$ cat src/rtl/fifo_arb_pkg.sv
// Shared types and helpers for the FIFO write-port arbiter.
package fifo_arb_pkg;

   typedef enum logic [0:0] {
      ARB_IDLE  = 1'b0,
      ARB_BURST = 1'b1
   } arb_state_e;

   // Requester index width, never narrower than one bit.
   function automatic int unsigned id_width(input int unsigned n);
      return (n <= 2) ? 1 : $clog2(n);
   endfunction

endpackage

$ cat src/rtl/rr_priority_picker.sv
// Round-robin picker: first asserted request at or above ptr, wrapping to the bottom.
module rr_priority_picker
   import fifo_arb_pkg::*;
#(
   parameter  int unsigned NUM_REQ = 4,
   localparam int unsigned ID_W    = id_width(NUM_REQ)
) (
   input  logic [NUM_REQ-1:0] req,
   input  logic [ID_W-1:0]    ptr,
   output logic               any,
   output logic [ID_W-1:0]    idx
);

   always_comb begin
      any = 1'b0;
      idx = '0;
      // Upper segment [ptr, NUM_REQ) has priority over the wrapped segment.
      for (int unsigned j = 0; j < NUM_REQ; j++) begin
         if (!any && req[j] && (ID_W'(j) >= ptr)) begin
            any = 1'b1;
            idx = ID_W'(j);
         end
      end
      for (int unsigned j = 0; j < NUM_REQ; j++) begin
         if (!any && req[j]) begin
            any = 1'b1;
            idx = ID_W'(j);
         end
      end
   end

endmodule

$ cat src/rtl/fifo_write_arbiter.sv
// Round-robin burst arbiter sharing the fifo_memory write port among NUM_REQ producers,
// with full back-pressure and forced release of stalled grants.
module fifo_write_arbiter
   import fifo_arb_pkg::*;
#(
   parameter  int unsigned NUM_REQ       = 4,
   parameter  int unsigned DATA_WIDTH    = 8,
   parameter  int unsigned MAX_BURST     = 4,
   parameter  int unsigned STALL_TIMEOUT = 8,
   localparam int unsigned ID_W          = id_width(NUM_REQ)
) (
   input  logic                          clk,
   input  logic                          rstn,
   input  logic [NUM_REQ-1:0]            req_valid,
   input  logic [NUM_REQ-1:0]            req_last,
   input  logic [NUM_REQ*DATA_WIDTH-1:0] req_data,
   output logic [NUM_REQ-1:0]            req_ready,
   input  logic                          full,
   output logic                          write_enable,
   output logic [DATA_WIDTH-1:0]         write_data,
   output logic                          grant_valid,
   output logic [ID_W-1:0]               grant_id
);

   localparam int unsigned BEAT_W  = $clog2(MAX_BURST + 1);
   localparam int unsigned STALL_W = $clog2(STALL_TIMEOUT + 1);

   arb_state_e          r_state,     w_state_nxt;
   logic [ID_W-1:0]     r_grant_id,  w_grant_id_nxt;
   logic [ID_W-1:0]     r_ptr,       w_ptr_nxt;
   logic [BEAT_W-1:0]   r_beat_cnt,  w_beat_cnt_nxt;
   logic [STALL_W-1:0]  r_stall_cnt, w_stall_cnt_nxt;

   logic                w_pick_any;
   logic [ID_W-1:0]     w_pick_idx;
   logic                w_g_valid;
   logic                w_g_last;
   logic                w_accept;
   logic                w_release;
   logic [ID_W-1:0]     w_ptr_after;

   rr_priority_picker #(.NUM_REQ(NUM_REQ)) u_picker (
      .req (req_valid),
      .ptr (r_ptr),
      .any (w_pick_any),
      .idx (w_pick_idx)
   );

   // Granted requester's handshake signals and data.
   always_comb begin
      w_g_valid  = 1'b0;
      w_g_last   = 1'b0;
      write_data = '0;
      for (int unsigned i = 0; i < NUM_REQ; i++) begin
         if (ID_W'(i) == r_grant_id) begin
            w_g_valid  = req_valid[i];
            w_g_last   = req_last[i];
            write_data = req_data[i*DATA_WIDTH +: DATA_WIDTH];
         end
      end
   end

   assign w_accept    = (r_state == ARB_BURST) & w_g_valid & ~full;
   assign w_release   = (w_accept & (w_g_last | (r_beat_cnt == BEAT_W'(MAX_BURST - 1))))
                      | ((r_state == ARB_BURST) & ~w_g_valid
                         & (r_stall_cnt == STALL_W'(STALL_TIMEOUT - 1)));
   assign w_ptr_after = (r_grant_id == ID_W'(NUM_REQ - 1)) ? '0 : r_grant_id + ID_W'(1);
   assign grant_valid = (r_state == ARB_BURST);
   assign grant_id    = r_grant_id;

   // Next-state, counters and handshake outputs.
   always_comb begin
      w_state_nxt     = r_state;
      w_grant_id_nxt  = r_grant_id;
      w_ptr_nxt       = r_ptr;
      w_beat_cnt_nxt  = r_beat_cnt;
      w_stall_cnt_nxt = r_stall_cnt;
      req_ready       = '0;
      write_enable    = 1'b0;
      case (r_state)
         ARB_IDLE: begin
            if (w_pick_any) begin
               w_grant_id_nxt = w_pick_idx;
               w_state_nxt    = ARB_BURST;
            end
         end
         ARB_BURST: begin
            for (int unsigned i = 0; i < NUM_REQ; i++) begin
               req_ready[i] = (ID_W'(i) == r_grant_id) & ~full;
            end
            write_enable    = w_accept;
            // Back-pressure with valid held is not a stall.
            w_stall_cnt_nxt = w_g_valid ? '0 : r_stall_cnt + STALL_W'(1);
            if (w_accept) begin
               w_beat_cnt_nxt = r_beat_cnt + BEAT_W'(1);
            end
            if (w_release) begin
               w_state_nxt     = ARB_IDLE;
               w_ptr_nxt       = w_ptr_after;
               w_beat_cnt_nxt  = '0;
               w_stall_cnt_nxt = '0;
            end
         end
         default: w_state_nxt = ARB_IDLE;
      endcase
   end

   always_ff @(posedge clk or negedge rstn) begin
      if (!rstn) begin
         r_state     <= ARB_IDLE;
         r_grant_id  <= '0;
         r_ptr       <= '0;
         r_beat_cnt  <= '0;
         r_stall_cnt <= '0;
      end else begin
         r_state     <= w_state_nxt;
         r_grant_id  <= w_grant_id_nxt;
         r_ptr       <= w_ptr_nxt;
         r_beat_cnt  <= w_beat_cnt_nxt;
         r_stall_cnt <= w_stall_cnt_nxt;
      end
   end

endmodule

$ cat config.mk
export PLATFORM = ihp-sg13g2
export DESIGN_NAME = fifo_write_arbiter
export DESIGN_NICKNAME = d
export VERILOG_FILES = /design/src/rtl/fifo_arb_pkg.sv /design/src/rtl/rr_priority_picker.sv /design/src/rtl/fifo_write_arbiter.sv
export SDC_FILE = /design/constraint.sdc
export NUM_CORES = 1
export LEC_CHECK = 0
export ABC_CLOCK_PERIOD_IN_PS = 1950
export BUFFER_PORTS_ARGS = -buffer_cell sg13g2_buf_4
export CAP_MARGIN = 40
export CORE_AREA = 18 18 81 84
export DETAILED_ROUTE_END_ITERATION = 10
export DIE_AREA = 0 0 99 102
export GPL_TIMING_DRIVEN = 0
export PLACE_DENSITY = 0.8
export RECOVER_POWER = 100
export SLEW_MARGIN = 30
export SYNTH_ARGS = -nofsm -noshare
export SYNTH_HDL_FRONTEND = slang
export SYNTH_SLANG_ARGS = --single-unit
$ cat constraint.sdc
create_clock -name clk -period 1.95 [get_ports clk]
set_input_delay 0.195 -clock clk [delete_from_list [all_inputs] [get_ports clk]]
set_output_delay 0.195 -clock clk [all_outputs]
set_load 0.1 [all_outputs]
---- Yosys cells after proc, flatten, opt, wreduce, memory -nomap -nowiden ----
Cells that the tools add are included.
word-level totals
  register bits after elaboration ......... 12
  bits of input ports ..................... 43
  output and inout port bits .............. 16
  word-level logic and storage cells ...... 90
cells by class
  add/subtract/negate cells ............... 3
  order comparisons ....................... 3
  equal/unequal tests ..................... 6
  multiplexer cells ....................... 37
  bitwise gates (word level) .............. 14
  reductions and logical operators ........ 22
operator list
  kind                                                                   count
  8-bit 2-to-1 mux                                                       4
  1-bit 2-to-1 mux                                                       20
  2-bit 2-to-1 mux                                                       7
  4-bit 2-to-1 mux                                                       3
  1-bit logical AND                                                      10
  1-bit AND                                                              9
  1-bit zero test                                                        7
  3-bit 2-to-1 mux                                                       2
  2-bit AND reduction                                                    3
  4-bit by 1-bit adder with 4-bit output (second input constant)         1
  2-bit == test (first input constant)                                   2
  4-bit by 3-bit == test with 1-bit output (second input constant)       1
  1-bit by 2-bit >= comparator with 1-bit output (first input constant)  2
  3-bit by 1-bit adder with 3-bit output (second input constant)         1
  3-bit by 2-bit == test with 1-bit output (second input constant)       1
  1-bit inverter                                                         3
  2-bit by 1-bit adder with 2-bit output (second input constant)         1
  1-bit by 2-bit == test with 1-bit output (first input constant)        1
  2-bit == test (second input constant)                                  1
  2-bit >= comparator (first input constant)                             1
  2-bit zero test                                                        1
  1-bit bitwise OR                                                       2
  1-bit case mux with 2 select lines                                     1
  2-bit nonzero test                                                     1

---- Logic depth before layout (Yosys ltp) ----
Gate-level depths: netlist of run 1.
  depth after elaboration ................. 28
  depth in mapped cells ................... 6

---- Modules after synthesis ----
From an unflattened synthesis of run 1, not the netlist that was laid out.
unflattened totals
  cell total of the unflattened synthesis .. 93
  area total of the unflattened synthesis .. 1707.4 µm²
modules (own cells, without submodules)
  module              instances  cells each  area an instance (µm²)  sequential area each (µm²)
  fifo_write_arbiter  1          79          1574.9                  587.9
  rr_priority_picker  1          14          132.5                   0.0

---- Least setup slack after synthesis of run 1 ----
OpenSTA, ideal clock, no wires.
  path type ............................... reg-to-output
  from .................................... register r_grant_id[0], in the netlist grant_id[0]
  to ...................................... output req_ready[0]
  arrival ................................. 1.769 ns
  data required time ...................... 1.755 ns
  slack ................................... -0.014 ns
  cell stages (with the launch flop) ...... 4
  path through ............................ dfrbpq_1 > buf_1 > buf_1 > nor3_1
on the way
  longest elaborated chain between the ends .. 3
ends and longest elaborated chain
  what                    RTL line                   RTL
  from (decl)             fifo_write_arbiter.sv:29   logic [ID_W-1:0] r_grant_id, w_grant_id_nxt;
  from (signal assigned)  fifo_write_arbiter.sv:117  r_grant_id <= w_grant_id_nxt;
  2-bit zero test         fifo_write_arbiter.sv:89   req_ready[i] = (ID_W'(i) == r_grant_id) & ~full;
  1-bit AND               fifo_write_arbiter.sv:89
  4-bit 2-to-1 mux        fifo_write_arbiter.sv:80   case (r_state)
  to (decl)               fifo_write_arbiter.sv:17   output logic [NUM_REQ-1:0] req_ready,
No other way between the ends.

---- Worst setup path after layout of run 1 ----
  from .................................... register r_grant_id[0], in the netlist grant_id[0]
  to ...................................... output write_data[5]
on the way
  longest elaborated chain between the ends .. 5
ends and longest elaborated chain
  what                            RTL line                  RTL
  2-bit zero test                 fifo_write_arbiter.sv:55  if (ID_W'(i) == r_grant_id) begin
  8-bit 2-to-1 mux (3 in series)  fifo_write_arbiter.sv:55
  8-bit 2-to-1 mux *              fifo_write_arbiter.sv:55
  to (decl)                       fifo_write_arbiter.sv:20  output logic [DATA_WIDTH-1:0] write_data,
Mark *: on every way between the ends. The rest lies on a longest branch, timed or not.

==> results by group, run 1 <==
Status
  • Status: finished clean

Cells and area
  • Most frequent cells in the layout: buf_4, buf_1, dfrbpq_1
  • P&R area growth vs syn: 48.9%
  • Fin nets: 202
  • Antenna diodes: 0
  • Share of layout cells above drive strength 1: 32.5%
  • Final Instance Area: 2420 um2
  • Most common cell after layout, fill and taps aside: buf_4

Routing
  • Routed wire length: 4610 um
  • Detail Route Antenna Nets: 0
  • WL/cell: 29.3 um
  • DRC: 0
  • 1st-iter DRT viols: 39
  • Via count: 914
  • Pre-antenna DRT Iters: 4
  • Via-to-Cell Ratio: 5.82

STA
  • Slew Viols, Final: 0
  • Slew @ Worst Pin: 0.439 ns
  • Final sum of negative setup slack: 0 ns
  • Hold Fails Final Rpt: 0
  • Max Fclk: 0.575 GHz
  • Worst slew margin: 82.5%
  • Max-fanout violation count: 0
  • Endpoints failing setup: 0
  • Skew final: 0.00460 ns
  • Crit path time final: 1.74 ns
  • Period utilization: 89.1%
  • RSZ-0062 raised after global routing: no

Synthesis
  • Syn Area/Cell: 17.9 um2
  • Simple logic cell fraction of the synthesized area: 18.3%
  • Top-area cell type share of the netlist area: 36.2%
  • Post-Syn Instances: 91
  • Net Count, Synth: 134
  • Post-synthesis cell type count: 23
  • Synthesized cell area: 1630 um2
  • Synth area leaders: dfrbpq_1, mux4_1, a21oi_1
  • Post-synthesis mux area share: 25.7%
  • Sequential area share after synthesis: 36.2%
  • Synth warn: 1
  • Post-synthesis xor/xnor area fraction: 0.893%
  • Compound-gate portion of the synthesized area: 12.5%
  • Main combinational cell family by area after synthesis: multiplexers
  • Area leader, netlist: dfrbpq_1
  • #FFs+latches synth: 12

Global route
  • Total GRT Usage: 6.74%
  • Largest net degree at the start of global routing: 9
  • Most Used Layer, Global Route: Metal2
  • Metal3 Resource Use GR: 12.0%
  • GRT overflow: 0
  • First-pass GRT wire length: 7370 um
  • Vias in the first global route: 1022
  • Grt Metal4 use: 0.188%
  • Antenna violations before repair: 0
  • Metal2 usage: 15.0%

Critical path
  • Reg-to-reg startpoint: grant_id[1]$_DFFE_PN0P_
  • R2R cell count: 6
  • R2r setup slk: 0.50 ns
  • Worst EP arrival: 1.54 ns
  • Setup crit end kind: primary output
  • Critical Path RT: 1.75 ns
  • R2r endpoint: r_ptr[0]$_DFFE_PN0P_
  • Crit Path Category: reg -> out
  • CP max FO: 8
  • Worst setup SP type: flop

Power
  • Pwr per Cell Area: 720 nW/um2
  • Max VDD drop: 0.00542 V
  • Leak: 118 nW

Floorplan
  • Die H: 102 um
  • Total core area: 4010 um2
  • Initial Util: 40.5%
  • IO Count: 59
  • Rows: 17
  • Die X-Extent: 99 um
  • TAP cells: 0
  • Die area: 10100 um2

Run
  • Max-cap violations: 0

Clock tree
  • CTS tree: done
  • Htree depth: 1
  • Skew-Pair Late Insertion Delay: 0.16 ns
  • Reg clk slew, reported paths: 0.07 ns
  • Clk sinks: 12
  • Setup Fix Bufs, Post-CTS: 0
  • Cts hold-fix bufs: 0
  • CTS resizes: 0
  • Root buf cell: buf_2
  • Maximum buffer depth of the clock tree: 2
  • CTS Buf Count: 3

Placed design
  • Post-DP HPWL: 4070 um
  • IO Port Bufs: 58
  • Final RePlAce weighted congestion: 0.648
  • DP Area: 2510 um2

Hold path
  • HP Class: in -> reg
  • WHS Path Cells: 3
  • HP Start: req_valid[1]
  • Worst Hold Endpoint: grant_id[1]$_DFFE_PN0P_
==> how the worst max path moves through the flow <==
stage	from	end	slack, ns	cells after the start
finish	grant_id[0]$_DFFE_PN0P_	write_data[5]	0.21	5
global route	grant_id[0]$_DFFE_PN0P_	write_data[5]	0.11	5
CTS	grant_id[0]$_DFFE_PN0P_	write_data[1]	0.24	5
detailed placement	grant_id[0]$_DFFE_PN0P_	write_data[1]	0.43	5
global placement	grant_id[0]$_DFFE_PN0P_	write_data[0]	0.58	4
floorplan	grant_id[1]$_DFFE_PN0P_	req_ready[1]	0.03	3
==> through the flow <==
stage	instances	setup WS (ns)	total power [mW]	util (%)	hold slack, ns
after floorplan	91	0.0282	1.45	-	0.254
after global placement	149	0.584	1.72	61.7	0.263
after detailed placement	154	0.433	1.77	62.6	0.273
after CTS	157	0.237	1.84	63.3	0.267
after global routing	157	0.106	1.83	60.4	0.276
final	157	0.212	1.74	60.4	0.268
==> where the power goes <==
group | switching (mW) | total (mW) | internal (mW)
Combinational | 0.748 | 1.16 | 0.408
Clock | 0.0455 | 0.0763 | 0.0308
Sequential | 0.0588 | 0.510 | 0.452
==> Yosys cell counts <==
| cell type | number |
|---|---|
| mux4_1 | 10 |
| buf_1 | 3 |
| a21o_1 | 2 |
| buf_16 | 1 |
| nor2_2 | 1 |
| a21oi_1 | 9 |
| nor2b_1 | 3 |
| nor3_2 | 1 |
| a221oi_1 | 1 |
| inv_1 | 7 |
| nand2b_1 | 5 |
| nor3_1 | 4 |
| nand2_1 | 8 |
| nor2_1 | 7 |
| xor2_1 | 1 |
| dfrbpq_1 | 12 |
| nand3_1 | 1 |
| nor4_1 | 1 |
| o21ai_1 | 9 |
| mux2_1 | 2 |
| nand4_1 | 1 |
| nand3b_1 | 1 |
| or2_1 | 1 |
==> worst max-delay path: stages (launching register included) <==
cell	delay, ns
dfrbpq_1	0.20
buf_1	0.17
buf_1	0.17
buf_1	0.31
mux4_1	0.17
buf_1	0.36
==> sequential cells by signal, indices dropped and copies added (netlist names) <==
| signal | count |
|---|---|
| r_beat_cnt | 3 |
| r_ptr | 2 |
| r_stall_cnt | 4 |
| grant_id | 2 |
| grant_valid | 1 |
==> layer usage <==
layer	wire length (um)	vias up
Metal1	-	484
Metal2	2030	405
Metal3	2440	25
Metal4	133	0
Metal5	0	-
==> cells by family (layout without fill, tap and decap cells) <==
| kind of cell | Yosys count | count (layout) |
|---|---|---|
| and+or+nand+nor | 34 | 34 |
| AOI/OAI and AO/OA | 21 | 21 |
| xor gates and xnor gates | 1 | 1 |
| muxes | 12 | 12 |
| buffers and inverters | 11 | 77 |
| DFF | 12 | 12 |
==> cell type report <==
class | count | area [um2]
repair buffers | 63 | 771
clock buffers | 3 | 27.2
fillers | 214 | 1590
plain buffers | 4 | 67.1
flip-flops and latches | 12 | 588
multi-input cells | 68 | 929
inverters | 7 | 38.1
No activity file was read; power rests on OpenSTA's default activity.
==> run 2, diff against run 1 <==
PLACE_DENSITY = 0.75   (was 0.8)
==> run 2 against run 1 <==
Compared with the run above:
- flip-flop and latch count did not move
- cell count did not move
- highest routed layer unchanged
- die area did not move
- largest power group unchanged
- first-iteration DRC count rose by 38%
==> results by group, run 2 (synthesis results as in run 1) <==
Status
  • Status: finished clean

Critical path
  • Critical Path RT: 1.75 ns (about the same)
  • Crit Path Category: reg -> out
  • Worst setup SP type: flop
  • CP most frequent cell: buf_1
  • R2r setup slk: 0.34 ns (-0.16 ns)
  • Cells along the critical path: buf_1, buf_1, buf_1, mux4_1, buf_2
  • Reg-to-reg startpoint: grant_id[1]$_DFFE_PN0P_
  • CP max FO: 8 (unchanged)
  • Worst Setup SP: grant_id[0]$_DFFE_PN0P_
  • Worst path bufs/invs: 4 (unchanged)
  • Slowest Stage Delay on Critical Path: 0.31 ns (-0.05 ns)
  • Worst EP arrival: 1.53 ns (about the same)
  • Slowest cell on crit path: buf_1
  • Cell depth of the worst setup path: 5 (unchanged)
  • R2R cell count: 6 (unchanged)
  • CP top delay family: buffers and inverters
  • R2r endpoint: r_ptr[0]$_DFFE_PN0P_
  • CP endpoint: write_data[2]
  • Setup crit end kind: primary output

Routing
  • Pre-antenna DRT Iters: 4 (unchanged)
  • Max Used Layer: Metal4
  • 1st-iter DRT viols: 54 (+38%)
  • Routed wl Metal4: 58 um (-56%)
  • DRT Metal2 WL: 1980 um (-2.4%)
  • WL/cell: 28.2 um (-3.8%)
  • Routed wire length: 4430 um (-3.8%)
  • DRC: 0 (unchanged)
  • Metal3 wire length: 2390 um (-2.1%)
  • Via count: 893 (-2.3%)
  • Via-to-Cell Ratio: 5.69 (-2.3%)
  • Detail Route Antenna Nets: 0 (unchanged)

Floorplan
  • Die area: 10100 um2 (unchanged)
  • Die H: 102 um (unchanged)
  • IO Count: 59 (unchanged)
  • Rows: 17 (unchanged)
  • Die X-Extent: 99 um (unchanged)
  • Total core area: 4010 um2 (unchanged)
  • TAP cells: 0 (unchanged)
  • Initial Util: 40.5% (unchanged)

Global route
  • Total GRT Usage: 6.37% (-0.37 points)
  • Largest net degree at the start of global routing: 9 (unchanged)
  • Vias in the first global route: 980 (-4.1%)
  • GRT overflow: 0 (unchanged)
  • First-pass GRT wire length: 6830 um (-7.3%)
  • Antenna violations before repair: 0 (unchanged)

Cells and area
  • Non-Filler Instances: 157 (unchanged)
  • Most common cell after layout, fill and taps aside: buf_4
  • Top flop regs: r_stall_cnt x4, r_beat_cnt x3
  • Fill cells: 208 (-2.8%)
  • Multi-input logic area: 929 um2 (unchanged)
  • Share of layout cells above drive strength 1: 32.5% (unchanged)
  • Register Area: 588 um2 (unchanged)
  • Largest Register: r_stall_cnt
  • Max reg flops: 4 (unchanged)
  • Most frequent cells in the layout: buf_4, buf_1, dfrbpq_1
  • Antenna diodes: 0 (unchanged)
  • P&R area growth vs syn: 46.7%
  • Fin nets: 202 (unchanged)

STA
  • Slew @ Worst Pin: 0.445 ns (+0.00616 ns)
  • Worst slew margin: 82.3% (-0.25 points)
  • RSZ-0062 raised after global routing: no
  • Endpoints failing setup: 0 (unchanged)
  • Hold Worst Slack: 0.259 ns (-0.00935 ns)
  • Skew final: 0.00165 ns (-0.00295 ns)
  • Max Fclk: 0.581 GHz (+1.0%)
  • Period utilization: 88.2% (-0.92 points)
  • Crit path time final: 1.72 ns (-0.0180 ns)
  • Hold Fails Final Rpt: 0 (unchanged)
  • Slew Viols, Final: 0 (unchanged)
  • Max-fanout violation count: 0 (unchanged)
  • Final sum of negative setup slack: 0 ns (unchanged)

Run
  • Max-cap violations: 0 (unchanged)

Clock tree
  • Htree depth: 1 (unchanged)
  • Setup Fix Bufs, Post-CTS: 0 (unchanged)
  • Root buf cell: buf_2
  • CTS tree: done
  • Skew-Pair Late Insertion Delay: 0.16 ns (about the same)
  • Maximum buffer depth of the clock tree: 2 (unchanged)
  • CTS resizes: 0 (unchanged)
  • Reg clk slew, reported paths: 0.07 ns (about the same)
  • CTS Buf Count: 3 (unchanged)
  • Clk sinks: 12 (unchanged)
  • Cts hold-fix bufs: 0 (unchanged)

Power
  • Leak: 121 nW (+2.4%)
  • Combinational Power Share: 65.8% (-0.5 points)
  • Switch share: 49.4% (+0.48 points)
  • Clock share of power: 4.6% (+0.2 points)
  • Internal power: 0.861 mW (-3.3%)
  • Max VDD drop: 0.00433 V (-20%)
  • Switch Pwr: 0.840 mW (-1.4%)
  • Seq pwr share: 29.6% (+0.3 points)
  • Pwr per Cell Area: 714 nW/um2 (-0.89%)

Placed design
  • Placed Cells: 154 (unchanged)
  • Post-DP HPWL: 3850 um (-5.4%)
  • IO Port Bufs: 58 (unchanged)
  • Final RePlAce weighted congestion: 0.616 (-4.9%)

Hold path
  • HP Class: in -> reg
-- run 2: metrics by stage --
stage               worst slack (ns)  cell area [um2]  total power [mW]  utilization (%)
floorplan                     0.0282             1630              1.45                -
CTS                            0.250             2540              1.83             63.3
detailed placement             0.457             2510              1.75             62.6
global route                  0.0933             2380              1.78             59.5
global placement               0.580             2470              1.72             61.7
finish                         0.230             2380              1.70             59.5
-- run 2: power groups by stage --
stage / Sequential (mW) / Clock [mW] / Combinational (mW)
2_1_floorplan: 0.600 / 0 / 0.845
3_3_place_gp: 0.524 / 0 / 1.20
3_5_place_dp: 0.517 / 0 / 1.24
4_1_cts: 0.511 / 0.0816 / 1.24
5_1_grt: 0.514 / 0.0910 / 1.18
6_report: 0.504 / 0.0784 / 1.12
-- run 2: tightest hold or removal path: stages --
cell     delay [ns]
buf_4          0.07
o21ai_1        0.06
nor2b_1        0.07
-- run 2: final cells by class --
| type | instances | area share (%) |
|---|---|---|
| buffer | 4 | 1.22 |
| multi-input combinational | 68 | 39.0 |
| clock buffer | 3 | 1.14 |
| inverter | 7 | 1.60 |
| sequential | 12 | 24.7 |
| timing repair buffer | 63 | 32.4 |
-- run 2: per-layer routing --
metal	vias up	GRT usage, %
Metal2	392	14.0
Metal1	485	-
Metal5	-	0
Metal4	0	0.0940
Metal3	16	11.6
-- run 2: worst min path at each step --
stage	startpoint	endpoint	slack (ns)	cells after the start
finish	req_valid[1]	grant_id[1]$_DFFE_PN0P_	0.26	3
global route	req_valid[1]	grant_id[1]$_DFFE_PN0P_	0.27	3
CTS	req_valid[1]	grant_id[1]$_DFFE_PN0P_	0.25	3
detailed placement	r_beat_cnt[2]$_DFFE_PN0P_	r_beat_cnt[2]$_DFFE_PN0P_	0.27	2
global placement	r_stall_cnt[3]$_DFFE_PN0P_	r_stall_cnt[3]$_DFFE_PN0P_	0.27	2
floorplan	r_beat_cnt[2]$_DFFE_PN0P_	r_beat_cnt[2]$_DFFE_PN0P_	0.25	2
